File: config.mk
export PLATFORM = ihp-sg13g2
export DESIGN_NAME = mem_stage_flat
export DESIGN_NICKNAME = d
export VERILOG_FILES = /design/src/rtl/mem_stage_if.sv /design/src/rtl/mem_stage.sv /design/src/flat_wrapper.sv
export SDC_FILE = /design/constraint.sdc
export NUM_CORES = 1
export LEC_CHECK = 0
export BUFFER_PORTS_ARGS = -buffer_cell sg13g2_buf_2
export CELL_PAD_IN_SITES_DETAIL_PLACEMENT = 0
export CELL_PAD_IN_SITES_GLOBAL_PLACEMENT = 2
export CORE_MARGIN = 20
export CORE_UTILIZATION = 32
export CTS_CLUSTER_DIAMETER = 80
export DETAILED_ROUTE_END_ITERATION = 12
export GPL_TIMING_DRIVEN = 0
export PLACE_DENSITY = 0.89
export SETUP_SLACK_MARGIN = 0.3
export SLEW_MARGIN = 10
export SYNTH_ARGS = -nofsm -noshare
export SYNTH_HDL_FRONTEND = slang
export SYNTH_SLANG_ARGS = --single-unit
export TNS_END_PERCENT = 50
File: constraint.sdc
create_clock -name clk -period 1.4 [get_ports clk]
set_input_delay 0.28 -clock clk [delete_from_list [all_inputs] [get_ports clk]]
set_output_delay 0.28 -clock clk [all_outputs]
set_load 0.01 [all_outputs]
File: src/rtl/mem_stage_if.sv
// Data-memory bus between the MEM stage (master) and the data memory (slave).
// A request is held until gnt; load data returns later on rvalid.
interface mem_stage_if #(
    parameter int WORD = 32
);
    logic            dmem_req;
    logic            dmem_we;
    logic [WORD-1:0] dmem_addr;
    logic [3:0]      dmem_wstrb;
    logic [WORD-1:0] dmem_wdata;
    logic            dmem_gnt;
    logic            dmem_rvalid;
    logic [WORD-1:0] dmem_rdata;

    modport master (
        output dmem_req, dmem_we, dmem_addr, dmem_wstrb, dmem_wdata,
        input  dmem_gnt, dmem_rvalid, dmem_rdata
    );

    modport slave (
        input  dmem_req, dmem_we, dmem_addr, dmem_wstrb, dmem_wdata,
        output dmem_gnt, dmem_rvalid, dmem_rdata
    );
endinterface

File: src/rtl/mem_stage.sv
// MEM stage of the 32-bit LoongArch pipeline: passes ALU results through in one
// cycle, runs loads/stores on the req/gnt/rvalid bus and stalls EX meanwhile.
// Optional macro MEM_ALIGN_CHECK_EN: misaligned h/w accesses retire at once with
// out_ale=1 instead of touching the bus. Without it out_ale never rises and low
// address bits below the access size are ignored.
module mem_stage #(
    parameter int WORD    = 32,
    parameter int REG_LOG = 5
) (
    input  logic               clk,
    input  logic               rst,
    input  logic               in_valid,
    output logic               in_ready,
    input  logic [WORD-1:0]    in_PC,
    input  logic [WORD-1:0]    in_ALU_out,
    input  logic [WORD-1:0]    in_store_data,
    input  logic [3:0]         in_mem_op,
    input  logic [REG_LOG-1:0] in_rd,
    input  logic               in_reg_we,
    output logic               out_valid,
    output logic [WORD-1:0]    out_PC,
    output logic [WORD-1:0]    out_result,
    output logic [REG_LOG-1:0] out_rd,
    output logic               out_reg_we,
    output logic               out_ale,
    mem_stage_if.master        dmem
);
    localparam logic [3:0] LD_B  = 4'b0001;
    localparam logic [3:0] LD_H  = 4'b0010;
    localparam logic [3:0] LD_W  = 4'b0011;
    localparam logic [3:0] LD_BU = 4'b0100;
    localparam logic [3:0] LD_HU = 4'b0101;
    localparam logic [3:0] ST_B  = 4'b1000;
    localparam logic [3:0] ST_H  = 4'b1001;
    localparam logic [3:0] ST_W  = 4'b1010;

    typedef enum logic [1:0] {IDLE, REQ, WAIT} state_t;
    state_t state;

    // Transaction context held while the bus is busy
    logic [WORD-1:0]    cap_pc;
    logic [WORD-1:0]    cap_addr;
    logic [3:0]         cap_op;
    logic [REG_LOG-1:0] cap_rd;
    logic               cap_we;

    logic               is_ld, is_st;
    logic [WORD-1:0]    st_wdata;
    logic [3:0]         st_wstrb;

    assign in_ready = (state == IDLE);

    // Opcode class and store lane formatting from the incoming EX result
    always_comb begin
        is_ld    = (in_mem_op >= LD_B) && (in_mem_op <= LD_HU);
        is_st    = (in_mem_op >= ST_B) && (in_mem_op <= ST_W);
        st_wdata = in_store_data;
        st_wstrb = 4'b0000;
        case (in_mem_op)
            ST_B: begin
                st_wdata = {4{in_store_data[7:0]}};
                st_wstrb = 4'b0001 << in_ALU_out[1:0];
            end
            ST_H: begin
                st_wdata = {2{in_store_data[15:0]}};
                st_wstrb = in_ALU_out[1] ? 4'b1100 : 4'b0011;
            end
            ST_W:    st_wstrb = 4'b1111;
            default: st_wstrb = 4'b0000;
        endcase
    end

`ifdef MEM_ALIGN_CHECK_EN
    logic misalign;

    // Halfword accesses need addr[0]=0, word accesses addr[1:0]=00
    always_comb begin
        misalign = 1'b0;
        case (in_mem_op)
            LD_H, LD_HU, ST_H: misalign = in_ALU_out[0];
            LD_W, ST_W:        misalign = |in_ALU_out[1:0];
            default:           misalign = 1'b0;
        endcase
    end
`endif

    // Pick the addressed byte/half out of the returned word and extend it
    function automatic logic [WORD-1:0] load_extract(input logic [3:0] op,
                                                     input logic [1:0] lane,
                                                     input logic [WORD-1:0] w);
        logic [WORD-1:0] sh;
        logic [7:0]      b;
        logic [15:0]     h;
        logic [WORD-1:0] r;
        sh = w >> {lane, 3'b000};
        b  = sh[7:0];
        h  = lane[1] ? w[31:16] : w[15:0];
        case (op)
            LD_B:    r = {{24{b[7]}}, b};
            LD_BU:   r = {24'd0, b};
            LD_H:    r = {{16{h[15]}}, h};
            LD_HU:   r = {16'd0, h};
            default: r = w;
        endcase
        return r;
    endfunction

    // Stage FSM: bus control, transaction capture and the registered WB result
    always_ff @(posedge clk) begin
        if (rst) begin
            state           <= IDLE;
            out_valid       <= 1'b0;
            out_PC          <= '0;
            out_result      <= '0;
            out_rd          <= '0;
            out_reg_we      <= 1'b0;
            out_ale         <= 1'b0;
            dmem.dmem_req   <= 1'b0;
            dmem.dmem_we    <= 1'b0;
            dmem.dmem_wstrb <= 4'b0000;
            dmem.dmem_addr  <= '0;
            dmem.dmem_wdata <= '0;
            cap_pc          <= '0;
            cap_addr        <= '0;
            cap_op          <= 4'b0000;
            cap_rd          <= '0;
            cap_we          <= 1'b0;
        end else begin
            out_valid <= 1'b0;
            case (state)
                IDLE: begin
                    if (in_valid) begin
`ifdef MEM_ALIGN_CHECK_EN
                        if (misalign) begin
                            out_valid  <= 1'b1;
                            out_PC     <= in_PC;
                            out_result <= in_ALU_out;
                            out_rd     <= in_rd;
                            out_reg_we <= 1'b0;
                            out_ale    <= 1'b1;
                        end else
`endif
                        if (is_ld || is_st) begin
                            cap_pc          <= in_PC;
                            cap_addr        <= in_ALU_out;
                            cap_op          <= in_mem_op;
                            cap_rd          <= in_rd;
                            cap_we          <= in_reg_we;
                            dmem.dmem_req   <= 1'b1;
                            dmem.dmem_we    <= is_st;
                            dmem.dmem_addr  <= {in_ALU_out[WORD-1:2], 2'b00};
                            dmem.dmem_wstrb <= st_wstrb;
                            dmem.dmem_wdata <= st_wdata;
                            state           <= REQ;
                        end else begin
                            out_valid  <= 1'b1;
                            out_PC     <= in_PC;
                            out_result <= in_ALU_out;
                            out_rd     <= in_rd;
                            out_reg_we <= in_reg_we;
                            out_ale    <= 1'b0;
                        end
                    end
                end
                REQ: begin
                    if (dmem.dmem_gnt) begin
                        dmem.dmem_req <= 1'b0;
                        if (dmem.dmem_we) begin
                            out_valid  <= 1'b1;
                            out_PC     <= cap_pc;
                            out_result <= cap_addr;
                            out_rd     <= cap_rd;
                            out_reg_we <= 1'b0;
                            out_ale    <= 1'b0;
                            state      <= IDLE;
                        end else begin
                            state <= WAIT;
                        end
                    end
                end
                WAIT: begin
                    if (dmem.dmem_rvalid) begin
                        out_valid  <= 1'b1;
                        out_PC     <= cap_pc;
                        out_result <= load_extract(cap_op, cap_addr[1:0], dmem.dmem_rdata);
                        out_rd     <= cap_rd;
                        out_reg_we <= cap_we;
                        out_ale    <= 1'b0;
                        state      <= IDLE;
                    end
                end
                default: state <= IDLE;
            endcase
        end
    end
endmodule

File: src/flat_wrapper.sv
// flat-port wrapper written by rule: the top's interface ports become plain ports
module mem_stage_flat 
#(
    parameter int WORD    = 32,
    parameter int REG_LOG = 5
)
  (clk, rst, in_valid, in_ready, in_PC, in_ALU_out, in_store_data, in_mem_op, in_rd, in_reg_we, out_valid, out_PC, out_result, out_rd, out_reg_we, out_ale, dmem_dmem_req, dmem_dmem_we, dmem_dmem_addr, dmem_dmem_wstrb, dmem_dmem_wdata, dmem_dmem_gnt, dmem_dmem_rvalid, dmem_dmem_rdata);
  mem_stage_if #(.WORD(WORD)) dmem_i ();
  input  logic clk;
  input  logic rst;
  input  logic in_valid;
  output logic in_ready;
  input  logic [WORD-1:0] in_PC;
  input  logic [WORD-1:0] in_ALU_out;
  input  logic [WORD-1:0] in_store_data;
  input  logic [3:0] in_mem_op;
  input  logic [REG_LOG-1:0] in_rd;
  input  logic in_reg_we;
  output logic out_valid;
  output logic [WORD-1:0] out_PC;
  output logic [WORD-1:0] out_result;
  output logic [REG_LOG-1:0] out_rd;
  output logic out_reg_we;
  output logic out_ale;
  output wire logic [$bits(dmem_i.dmem_req)-1:0] dmem_dmem_req;
  output wire logic [$bits(dmem_i.dmem_we)-1:0] dmem_dmem_we;
  output wire logic [$bits(dmem_i.dmem_addr)-1:0] dmem_dmem_addr;
  output wire logic [$bits(dmem_i.dmem_wstrb)-1:0] dmem_dmem_wstrb;
  output wire logic [$bits(dmem_i.dmem_wdata)-1:0] dmem_dmem_wdata;
  input wire logic [$bits(dmem_i.dmem_gnt)-1:0] dmem_dmem_gnt;
  input wire logic [$bits(dmem_i.dmem_rvalid)-1:0] dmem_dmem_rvalid;
  input wire logic [$bits(dmem_i.dmem_rdata)-1:0] dmem_dmem_rdata;
  assign dmem_dmem_req = dmem_i.dmem_req;
  assign dmem_dmem_we = dmem_i.dmem_we;
  assign dmem_dmem_addr = dmem_i.dmem_addr;
  assign dmem_dmem_wstrb = dmem_i.dmem_wstrb;
  assign dmem_dmem_wdata = dmem_i.dmem_wdata;
  assign dmem_i.dmem_gnt = dmem_dmem_gnt;
  assign dmem_i.dmem_rvalid = dmem_dmem_rvalid;
  assign dmem_i.dmem_rdata = dmem_dmem_rdata;
  mem_stage #(.WORD(WORD), .REG_LOG(REG_LOG)) u_core (.clk(clk), .rst(rst), .in_valid(in_valid), .in_ready(in_ready), .in_PC(in_PC), .in_ALU_out(in_ALU_out), .in_store_data(in_store_data), .in_mem_op(in_mem_op), .in_rd(in_rd), .in_reg_we(in_reg_we), .out_valid(out_valid), .out_PC(out_PC), .out_result(out_result), .out_rd(out_rd), .out_reg_we(out_reg_we), .out_ale(out_ale), .dmem(dmem_i));
endmodule
==> results.md, run 1 <==
• Syn Inst Count: 1,135
• leakage power summed over all cells: 2070 nW
• yosys synthesis warning count: 1
• top fanout value on the critical path: 6
• number of global-route vias before repair: 10,511
• worst setup path class: flip-flop to flip-flop
• sum of net half-perimeters after detailed placement: 48,100 um
• final-layout worst hold slack: 0.0706 ns
• Crit. End Element: flip-flop
• area of the die: 80,200 um^2
• vias per cell: 5.51
• number of antenna violations at the first check in global routing: 0
• number of buffers created by CTS: 49
• most common flop cell mapped by yosys: dfrbpq_1
• Relative slew margins: 0.859
• commonest cells in the netlist: nand2_1, dfrbpq_1, a21oi_1, mux2_1, buf_1
• Top-Level Pins: 286
• worst path required time: 1.67 ns
• number of well taps: 0
• cell area after synthesis: 18,900 um^2
• global route total overflow: 0
• # hold bufs at CTS: 0
• Yosys cell types: 32
• Inst Count DP: 1,684
• GRT Overall Usage: 0.0954
• row cnt: 63
• xor/xnor share of the synthesized area: 0.00153
• number of standard cells in the layout, taps in and fillers out: 1,782
• vertical die dimension: 283 um
• area added between synthesis and finish: 50.4%
• drc violations: 0
• number of max-cap violations: 0
• signal arrival time at the worst endpoint: 1.82 ns
• share of Yosys cell area claimed by the top area cell type: 0.479
• total wire length after detailed routing: 58,900 um
• DR iter-0 viols: 551
• largest net degree at the start of global routing: 17
• combinational family with the most area after synthesis: simple AND/OR/NAND/NOR gates
• wire length per cell after detailed routing: 33.0 um
• maximum clock skew at final layout: 0.0107 ns
• min cycle time layout: 1.55 ns
• Pins Over Slew Limit: 0
• kind of start point of the critical path: flip-flop
• total of fill cells in the finished design: 3,351
• Post-layout nets: 1,920
• core region area: 57,800 um^2
• starting utilization of the core area: 0.327
• TritonCTS clock tree: built
• pins over their fanout limit: 1
• total of buffers placed on input and output ports: 279
• count of antenna diodes in the layout: 0
• list of cells traversed by the critical path: buf_8 > buf_16 > buf_1 > buf_8 > nor2_2 > nand2_1 > o21ai_1 > buf_8 > buf_16 > buf_16 > buf_2 > buf_16 > mux2_1 > and2_1
• Tcrit/Tclk final: 1.10
• kind of cell adding the most delay to the critical path: buffers and inverters
• final weighted congestion in routability-driven placement: 0.583
• cell type with the highest aggregate area in the netlist: dfrbpq_1
• Die W: 283 um
• cell occurring most often along the worst timing path: buf_16
• remaining antenna violation count: 0
• mux share of post-synthesis cell area: 0.127
• clock root cell: buf_8
• latest clock arrival within the worst-skew pair: 0.38 ns
• post-layout worst setup margin: -0.146 ns
• cell with the most instances after synthesis: nand2_1
• Final setup violation count: 127
• end-of-flow core utilization: 0.492
• # H-tree levels: 5
• Final Hold Violating Endpoints: 0
• complex-gate fraction of the synthesized area: 0.133
• slew of the pin with the lowest slew margin: 0.353 ns
• result of the run: finished, violations left
• share of post-route cells with drive strength above 1: 0.354
• slowest cell on the critical path: dfrbpq_2
• Worst path max stage delay: 0.18 ns
• number of sinks driven by the clock tree: 185
• average cell area after synthesis: 16.7 um^2
• sequential-to-total area share from yosys stat: 0.479
• worst hold path type: input port to flip-flop
• vias after detailed routing: 9,826
• FMAX: 647 MHz
• maximum ir drop on the vdd rail: 24.6 mV
• simple logic cell fraction of the synthesized area: 0.174
• Max clock buf depth: 3
• number of detailed-route iterations in the first pass: 4
• CTS clock-pin slew for the worst setup and hold paths: 0.03 ns
• power density normalized to cell area: 553 nW/um^2
• dominant cells by area after synthesis: dfrbpq_1, mux2_1, nand2_1
• unrepaired setup endpoints after global routing: true
• failing checks: max-fanout violations, negative setup slack
• number of synthesized register bits: 185
• wire length of the first global-routing pass: 84,300 um
• number of buffers and inverters on the critical path: 9
-- final cells by class --
cell class	count	area (um^2)	area share
inverters	13	70.8	0.00248
plain buffers	137	2150	0.0756
repair buffers	405	5350	0.188
flip-flops and latches	185	9080	0.319
multi-input cells	798	8910	0.313
tie cells	188	1360	0.0479
clock buffers	49	1500	0.0528
clock inverters	7	38.1	0.00134
-- metal layers --
metal	up-vias	routed length, um	GRT usage
Metal5	-	8	0
Metal3	197	27100	0.158
Metal4	2	1620	0.00225
Metal2	4533	30200	0.229
Metal1	5094	-	-
-- cells in the final DEF (no fill, tap or decap), drive strengths merged, types with 3 or more instances in the layout --
| cell | instances |
|---|---|
| nand4 | 8 |
| nand3 | 16 |
| inv | 20 |
| nand2 | 198 |
| nor2 | 39 |
| tiehi | 185 |
| a21o | 13 |
| a22oi | 43 |
| or2 | 4 |
| and2 | 47 |
| and3 | 8 |
| buf | 591 |
| or3 | 6 |
| nand2b | 22 |
| nor2b | 31 |
| nor3 | 18 |
| tielo | 3 |
| nand3b | 3 |
| mux2 | 133 |
| o21ai | 64 |
| a21oi | 137 |
| a221oi | 4 |
| dfrbpq | 185 |
-- metrics by stage --
stage / total power, W / worst slack, ns / setup TNS [ns] / area (um^2)
after floorplan: 0.00904 / 0.0731 / 0 / 20800
after global placement: 0.00982 / -0.190 / -19.88 / 23300
after detailed placement: 0.00995 / -1.16 / -154.83 / 24000
after CTS: 0.0157 / -0.134 / -5.40 / 27800
after global routing: 0.0163 / -0.225 / -19.59 / 28500
final: 0.0157 / -0.146 / -9.04 / 28500
-- flip-flops by register name, summed over array words and instances, names as in the netlist --
name                    flops
u_core.cap_pc              32
u_core.dmem.dmem_wdata     32
u_core.out_PC              32
u_core.out_result          32
u_core.cap_addr            31
u_core.cap_rd               5
u_core.out_rd               5
u_core.cap_op               4
u_core.dmem.dmem_wstrb      4
u_core.state                2
u_core.cap_we               1
u_core.dmem.dmem_addr       1
u_core.dmem.dmem_req        1
u_core.dmem.dmem_we         1
u_core.out_reg_we           1
u_core.out_valid            1
-- cells by family after synthesis --
kind of cell	after synthesis
compound gates	261
xor+xnor	2
buf+inv	150
flops	185
mux	133
other cells	2
simple gates	402
-- final timing paths --
kind | to | cells after the start | start | slack (ns)
worst min register to register | u_core.cap_rd[3] | 2 | u_core.cap_rd[3] | 0.30
worst min-delay path | u_core.cap_pc[17] | 3 | in_PC[17] | 0.07
worst max-delay path | u_core.out_rd[4] | 14 | u_core.state[0] | -0.15
worst max register to register | u_core.out_rd[4] | 14 | u_core.state[0] | -0.15
-- tightest hold or removal path, cell delays in order --
cell	delay, ns
buf_2	0.06
nand2_1	0.03
a21oi_1	0.05
-- repair_timing --
action / CTS / global route
pin swaps: 15 / 12
setup buffers: 31 / 11
endpoints found under the setup margin: 187 / 196
resized for setup: 239 / 82
-- where the power goes --
group | switching, W | total (W) | internal, W
sequential | 0.000130 | 0.00775 | 0.00762
clock | 0.00178 | 0.00519 | 0.00341
combinational | 0.00126 | 0.00280 | 0.00154
Note: power is estimated with default switching activity, not from simulation.
==> run 2: changes to the inputs <==
--- a/config.mk
+++ b/config.mk
@@ -5,15 +5,16 @@
 export SDC_FILE = /design/constraint.sdc
 export NUM_CORES = 1
 export LEC_CHECK = 0
+export ABC_AREA = 1
 export BUFFER_PORTS_ARGS = -buffer_cell sg13g2_buf_2
 export CELL_PAD_IN_SITES_DETAIL_PLACEMENT = 0
 export CELL_PAD_IN_SITES_GLOBAL_PLACEMENT = 2
-export CORE_MARGIN = 20
-export CORE_UTILIZATION = 32
+export CORE_MARGIN = 35
+export CORE_UTILIZATION = 31
 export CTS_CLUSTER_DIAMETER = 80
 export DETAILED_ROUTE_END_ITERATION = 12
 export GPL_TIMING_DRIVEN = 0
-export PLACE_DENSITY = 0.89
+export PLACE_DENSITY = 0.9
 export SETUP_SLACK_MARGIN = 0.3
 export SLEW_MARGIN = 10
 export SYNTH_ARGS = -nofsm -noshare
==> results.md, run 2 <==
• min cycle time layout: 1.41 ns, -0.138 ns
• register-to-register setup slack: -0.008 ns, +0.14 ns
• # hold bufs at CTS: 0, unchanged
• remaining antenna violation count: 0, unchanged
• dominant cells by area after synthesis: dfrbpq_1, a21oi_1, o21ai_1
• number of detailed-route iterations in the first pass: 4, unchanged
• post-layout worst setup margin: -0.00818 ns, +0.138 ns
• Clk network pwr share: 0.314, -0.016
• area added between synthesis and finish: 65.8%
• wire length of the first global-routing pass: 88,700 um, +5.2%
• Relative slew margins: 0.877, +0.0176
• Die W: 309 um, +9.2%
• most common library cell in the layout ignoring fill and taps: buf_2
• switching share of power: 0.215, +0.0135
• sequential-to-total area share from yosys stat: 0.510, +0.0315
• count of antenna diodes in the layout: 0, unchanged
• pins over their fanout limit: 1, unchanged
• total of buffers placed on input and output ports: 280, +0.36%
• vertical die dimension: 309 um, +9.2%
• GRT Overall Usage: 0.0864, -0.00901
• Inst Count DP: 1,721, +2.2%
• sum of net half-perimeters after detailed placement: 52,900 um, +10%
• failing checks: max-fanout violations, negative setup slack
• Crit. End Element: flip-flop
• worst hold path type: input port to flip-flop
• signal arrival time at the worst endpoint: 1.66 ns, -0.16 ns
• share of post-route cells with drive strength above 1: 0.385, +0.0313
• worst path required time: 1.65 ns, -0.02 ns
• number of standard cells in the layout, taps in and fillers out: 1,858, +4.3%
• result of the run: finished, violations left
• routed length on Metal2: 34,600 um, +15%
• count of cells along the worst register-to-register path: 12, -2
• cell area after synthesis: 17,800 um^2, -6.2%
• maximum ir drop on the vdd rail: 10.8 mV, -56%
• share of Yosys cell area claimed by the top area cell type: 0.510, +0.0315
• most common flop cell mapped by yosys: dfrbpq_1
• Tcrit/Tclk final: 1.01, -0.0985
• slew of the pin with the lowest slew margin: 0.309 ns, -0.0441 ns
• Metal3 WL: 29,700 um, +9.7%
• final weighted congestion in routability-driven placement: 0.585, +0.38%
• wire length per cell after detailed routing: 35.5 um, +7.4%
• number of antenna violations at the first check in global routing: 0, unchanged
• unrepaired setup endpoints after global routing: true
• commonest cells in the netlist: a21oi_1, o21ai_1, dfrbpq_1, inv_1, nor2_1
• yosys synthesis warning count: 1, unchanged
• DR iter-0 viols: 601, +9.1%
• worst reg2reg endpoint: u_core.out_result[30]
• number of global-route vias before repair: 10,640, +1.2%
• cell with the most instances after synthesis: a21oi_1
• drc violations: 0, unchanged
• final-layout worst hold slack: 0.0729 ns, +0.00229 ns
• Post-layout nets: 1,996, +4.0%
• # H-tree levels: 5, unchanged
• number of buffers created by CTS: 49, unchanged
• number of well taps: 0, unchanged
• Syn Inst Count: 1,166, +2.7%
• Final setup violation count: 2, -98%
• cell type with the highest aggregate area in the netlist: dfrbpq_1
• global route total overflow: 0, unchanged
• leakage power summed over all cells: 1930 nW, -6.6%
• power density normalized to cell area: 565 nW/um^2, +2.2%
• top fanout value on the critical path: 8, +2
• clock root cell: buf_8
• area of the die: 95,700 um^2, +19%
• area of placed instances: 22,400 um^2, -6.6%
• highest-count cells in the layout ignoring fill and taps: buf_2, o21ai_1, tiehi
• number of max-cap violations: 0, unchanged
• latest clock arrival within the worst-skew pair: 0.39 ns, about the same
• number of synthesized register bits: 185, unchanged
• core region area: 56,000 um^2, -3.1%
• largest net degree at the start of global routing: 17, unchanged
• Pins Over Slew Limit: 0, unchanged
• Worst Setup EP: u_core.out_result[30]
• CTS clock-pin slew for the worst setup and hold paths: 0.03 ns, about the same
• part of the power in combinational logic: 0.210, +0.032
• Max clock buf depth: 3, unchanged
• post-route standard cell area excluding fillers: 29,500 um^2, +3.5%
• average cell area after synthesis: 15.2 um^2, -8.7%
• maximum clock skew at final layout: 0.0120 ns, +0.00134 ns
• vias after detailed routing: 10,291, +4.7%
• number of sinks driven by the clock tree: 185, unchanged
• routed length on Metal4: 1600 um, -1.5%
• total wire length after detailed routing: 65,900 um, +12%
• Top-Level Pins: 286, unchanged
• kind of start point of the critical path: flip-flop
• fraction of power consumed by sequential logic: 0.476, -0.016
• source of the worst register-to-register timing path: u_core.cap_addr[1]
• worst setup path class: flip-flop to flip-flop
• TritonCTS clock tree: built
• Yosys cell types: 27, -16%
• Final Hold Violating Endpoints: 0, unchanged
• power spent charging and discharging nets: 0.00357 W, +13%
• highest routed metal layer: Metal5
• cell internal pwr: 0.0131 W, +3.9%
• starting utilization of the core area: 0.317, -0.0102
• FMAX: 710 MHz, +9.8%
• row cnt: 62, -1.6%
• Worst Setup SP: u_core.cap_addr[1]
• total negative slack for setup checks: -0.0133 ns, +9.03 ns
• vias per cell: 5.54, +0.45%
## run 2: changes by cell type in the layout (fill, tap and decap cells not counted), moves of 42 or more
cell and delta:
a21oi_2 +92, and2_1 -47, mux2_1 -133, o21ai_1 +141
nand2_2 -58, inv_1 +88, nand2_1 -56, nor2_1 +42
## run 2: repair_timing
action                     CTS  global route
setup endpoints to repair  185           190
setup buffers               53            28
gates resized for setup    280           292
gates cloned                 0             0
pin swaps                   49           124
## run 2: worst max-delay path, cell delays in order, from the launching register on
cell      delay, ns
dfrbpq_2       0.20
buf_16         0.08
buf_16         0.07
nand2_1        0.06
nand3_1        0.13
nand4_1        0.09
buf_8          0.09
buf_16         0.06
nand2_2        0.08
buf_8          0.10
buf_16         0.07
o21ai_1        0.15
a21oi_1        0.10
## run 2: layout make-up
class	count	area [um^2]
clock inverters	7	38.1
plain buffers	127	2720
tie cells	188	1360
flip-flops and latches	185	9080
fillers	3178	26600
multi-input cells	742	7460
clock buffers	49	1500
inverters	110	695
repair buffers	450	6610
## run 2: cells by family after synthesis
group	after synthesis	synth area share
buffers and inverters	237	0.118
AO/OA/AOI/OAI	498	0.260
AND/OR/NAND/NOR	244	0.111
flip-flops	185	0.510
other	2	0.000817
## run 2: worst min path at each step
stage | from | endpoint | slack (ns) | cells past startpoint
2_1_floorplan | u_core.cap_we | u_core.cap_we | 0.27 | 2
3_3_place_gp | u_core.cap_pc[0] | u_core.cap_pc[0] | 0.28 | 2
3_5_place_dp | u_core.cap_rd[0] | u_core.cap_rd[0] | 0.28 | 2
4_1_cts | rst | u_core.dmem.dmem_we | 0.04 | 2
5_1_grt | rst | u_core.dmem.dmem_we | 0.03 | 2
6_report | rst | u_core.dmem.dmem_we | 0.07 | 2
## run 2: per-layer routing
metal / vias up / track usage
Metal1: 5246 / -
Metal2: 4818 / 0.205
Metal3: 221 / 0.145
Metal4: 6 / 0.00133
Metal5: - / 0
## run 2: stage by stage
stage / util / total power (W) / setup slack (ns)
3_5_place_dp: 0.399 / 0.0101 / -0.907
2_1_floorplan: - / 0.00908 / 0.295
6_report: 0.526 / 0.0166 / -0.00818
3_3_place_gp: 0.388 / 0.00998 / -0.218
4_1_cts: 0.475 / 0.0160 / 0.0200
5_1_grt: 0.526 / 0.0172 / -0.0910
## run 2: power by group through the flow
stage               sequential (W)  combinational, W  clock, W
floorplan                  0.00799           0.00109         0
global placement           0.00795           0.00203         0
detailed placement         0.00797           0.00215         0
CTS                        0.00791           0.00282   0.00527
global route               0.00794           0.00373   0.00552
finish                     0.00792           0.00350   0.00522
==> run 3: changes to the inputs <==
--- a/config.mk
+++ b/config.mk
@@ -14,7 +14,7 @@
 export CTS_CLUSTER_DIAMETER = 80
 export DETAILED_ROUTE_END_ITERATION = 12
 export GPL_TIMING_DRIVEN = 0
-export PLACE_DENSITY = 0.9
+export PLACE_DENSITY_LB_ADDON = 0.25
 export SETUP_SLACK_MARGIN = 0.3
 export SLEW_MARGIN = 10
 export SYNTH_ARGS = -nofsm -noshare
==> results.md, run 3 (synthesis results as in run 2) <==
• total negative slack for setup checks: -0.0917 ns, -0.0784 ns
• cell depth of the worst min-delay path: 3, +1
• failing checks: max-fanout violations, negative setup slack
• number of sinks driven by the clock tree: 185, unchanged
• TritonCTS clock tree: built
• starting utilization of the core area: 0.317, unchanged
• largest net degree at the start of global routing: 17, unchanged
• GRT Overall Usage: 0.0848, -0.00153
• top fanout value on the critical path: 4, -4
• count of cells along the worst register-to-register path: 18, +6
• Worst Setup SP: u_core.cap_addr[1]
• pins over their fanout limit: 1, unchanged
• Max clock buf depth: 3, unchanged
• Crit. End Element: flip-flop
• row cnt: 62, unchanged
• Post-layout nets: 1,975, -1.1%
• area of the die: 95,700 um^2, unchanged
• kind of start point of the critical path: flip-flop
• # hold bufs at CTS: 0, unchanged
• worst reg2reg endpoint: u_core.out_result[7]
• total wire length after detailed routing: 64,000 um, -2.9%
• number of antenna violations at the first check in global routing: 0, unchanged
• number of max-cap violations: 0, unchanged
• Relative slew margins: 0.878, +0.00140
• FMAX: 696 MHz, -2.0%
• register-to-register setup slack: -0.04 ns, -0.03 ns
• power density normalized to cell area: 576 nW/um^2, +2.0%
• drc violations: 0, unchanged
• core region area: 56,000 um^2, unchanged
• latest clock arrival within the worst-skew pair: 0.38 ns, about the same
• share of post-route cells with drive strength above 1: 0.359, -0.0261
• count of antenna diodes in the layout: 0, unchanged
• highest-count cells in the layout ignoring fill and taps: buf_2, o21ai_1, tiehi
• number of buffers created by CTS: 49, unchanged
• wire length per cell after detailed routing: 34.9 um, -1.8%
• total of buffers placed on input and output ports: 280, unchanged
• maximum ir drop on the vdd rail: 12.9 mV, +20%
• global route total overflow: 0, unchanged
• worst hold path type: input port to flip-flop
• DR iter-0 viols: 417, -31%
• cell internal pwr: 0.0129 W, -1.3%
• area added between synthesis and finish: 60.0%
• wire length of the first global-routing pass: 87,700 um, -1.2%
• unrepaired setup endpoints after global routing: true
• most common library cell in the layout ignoring fill and taps: buf_2
• Clk network pwr share: 0.319, +0.005
• signal arrival time at the worst endpoint: 1.70 ns, +0.04 ns
• Tcrit/Tclk final: 1.03, +0.0210
• list of cells traversed by the critical path: buf_16 > buf_16 > inv_8 > nand2_2 > buf_1 > buf_1 > buf_1 > buf_1 > buf_1 > buf_1 > buf_1 > buf_1 > buf_2 > nand2_2 > nand2_2 > nand3_1 > nand2_2 > a21oi_2
• number of standard cells in the layout, taps in and fillers out: 1,837, -1.1%
• final weighted congestion in routability-driven placement: 0.569, -2.7%
• worst setup path class: flip-flop to flip-flop
• source of the worst register-to-register timing path: u_core.cap_addr[1]
• vertical die dimension: 309 um, unchanged
• leakage power summed over all cells: 1970 nW, +2.1%
• min cycle time layout: 1.44 ns, +0.0294 ns
• slew of the pin with the lowest slew margin: 0.306 ns, -0.00351 ns
• result of the run: finished, violations left
• post-layout worst setup margin: -0.0376 ns, -0.0294 ns
• Worst Setup EP: u_core.out_result[7]
• fraction of power consumed by sequential logic: 0.483, +0.007
• switching share of power: 0.212, -0.00217
• Final setup violation count: 4, +2
• Top-Level Pins: 286, unchanged
• Final Hold Violating Endpoints: 0, unchanged
• number of global-route vias before repair: 10,712, +0.68%
• remaining antenna violation count: 0, unchanged
• cell occurring most often along the worst timing path: buf_1
• power spent charging and discharging nets: 0.00348 W, -2.6%
• worst path required time: 1.66 ns, about the same
• part of the power in combinational logic: 0.198, -0.012
• vias per cell: 5.46, -1.3%
• clock root cell: buf_8
• CTS clock-pin slew for the worst setup and hold paths: 0.03 ns, about the same
• Inst Count DP: 1,721, unchanged
• final-layout worst hold slack: 0.104 ns, +0.0313 ns
• slowest cell on the critical path: dfrbpq_2
• Die W: 309 um, unchanged
• routed length on Metal4: 1540 um, -3.3%
• Worst path max stage delay: 0.20 ns, about the same
• Pins Over Slew Limit: 0, unchanged
• number of detailed-route iterations in the first pass: 4, unchanged
• total of fill cells in the finished design: 3,260, +2.6%
• Metal3 WL: 30,900 um, +4.0%
• sum of net half-perimeters after detailed placement: 51,500 um, -2.6%
• routed length on Metal2: 31,600 um, -8.7%
• maximum clock skew at final layout: 0.00594 ns, -0.00608 ns
• # H-tree levels: 5, unchanged
• vias after detailed routing: 10,039, -2.4%
• number of well taps: 0, unchanged
## run 3: per-layer routing
| layer | GRT usage | part of all wire | up-vias |
|---|---|---|---|
| Metal5 | 0 | 0.00072 | - |
| Metal4 | 0.00218 | 0.024 | 2 |
| Metal3 | 0.152 | 0.48 | 185 |
| Metal2 | 0.189 | 0.49 | 4642 |
| Metal1 | - | - | 5210 |
## run 3: power groups by stage
stage	combinational [W]	sequential (W)	clock [W]
after global routing	0.00349	0.00794	0.00555
after detailed placement	0.00215	0.00797	0
after CTS	0.00290	0.00791	0.00531
after floorplan	0.00109	0.00799	0
after global placement	0.00204	0.00795	0
final	0.00324	0.00791	0.00522
## run 3: layout make-up
class	instances	area, um^2	area share
buffer	127	2360	0.0830
clock buffer	49	1500	0.0529
clock inverter	7	38.1	0.00134
inverter	110	675	0.0237
multi-input combinational	742	7200	0.253
sequential	185	9080	0.319
tie	188	1360	0.0480
timing repair buffer	429	6200	0.218
## run 3: what timing repair did
item                       4_1_cts  5_1_grt
setup endpoints to repair      187      185
pin swaps                       71      106
gates resized for setup        326      149
setup buffers                   43       17
## run 3: how the worst min path moves through the flow
stage / from / to / slack (ns)
5_1_grt: in_PC[21] / u_core.cap_pc[21] / 0.07
3_5_place_dp: u_core.cap_we / u_core.cap_we / 0.28
4_1_cts: rst / u_core.dmem.dmem_wstrb[3] / 0.07
6_report: in_PC[21] / u_core.cap_pc[21] / 0.10
2_1_floorplan: u_core.cap_we / u_core.cap_we / 0.27
3_3_place_gp: u_core.cap_we / u_core.cap_we / 0.28
## run 3: critical path, delay by kind of cell, from the launching register on
| kind | cells | cell delay (ns) |
|---|---|---|
| AOI/OAI and AO/OA | 1 | 0.05 |
| buffers and inverters | 12 | 0.77 |
| DFF | 1 | 0.20 |
| and+or+nand+nor | 5 | 0.30 |
## run 3: through the flow
step	setup slack (ns)	util	instance area, um^2	total power [W]
4_1_cts	-0.0136	0.480	26900	0.0161
3_3_place_gp	-0.178	0.388	21700	0.00999
6_report	-0.0376	0.507	28400	0.0164
5_1_grt	-0.139	0.507	28400	0.0170
2_1_floorplan	0.295	-	19200	0.00908
3_5_place_dp	-0.888	0.399	22400	0.0101
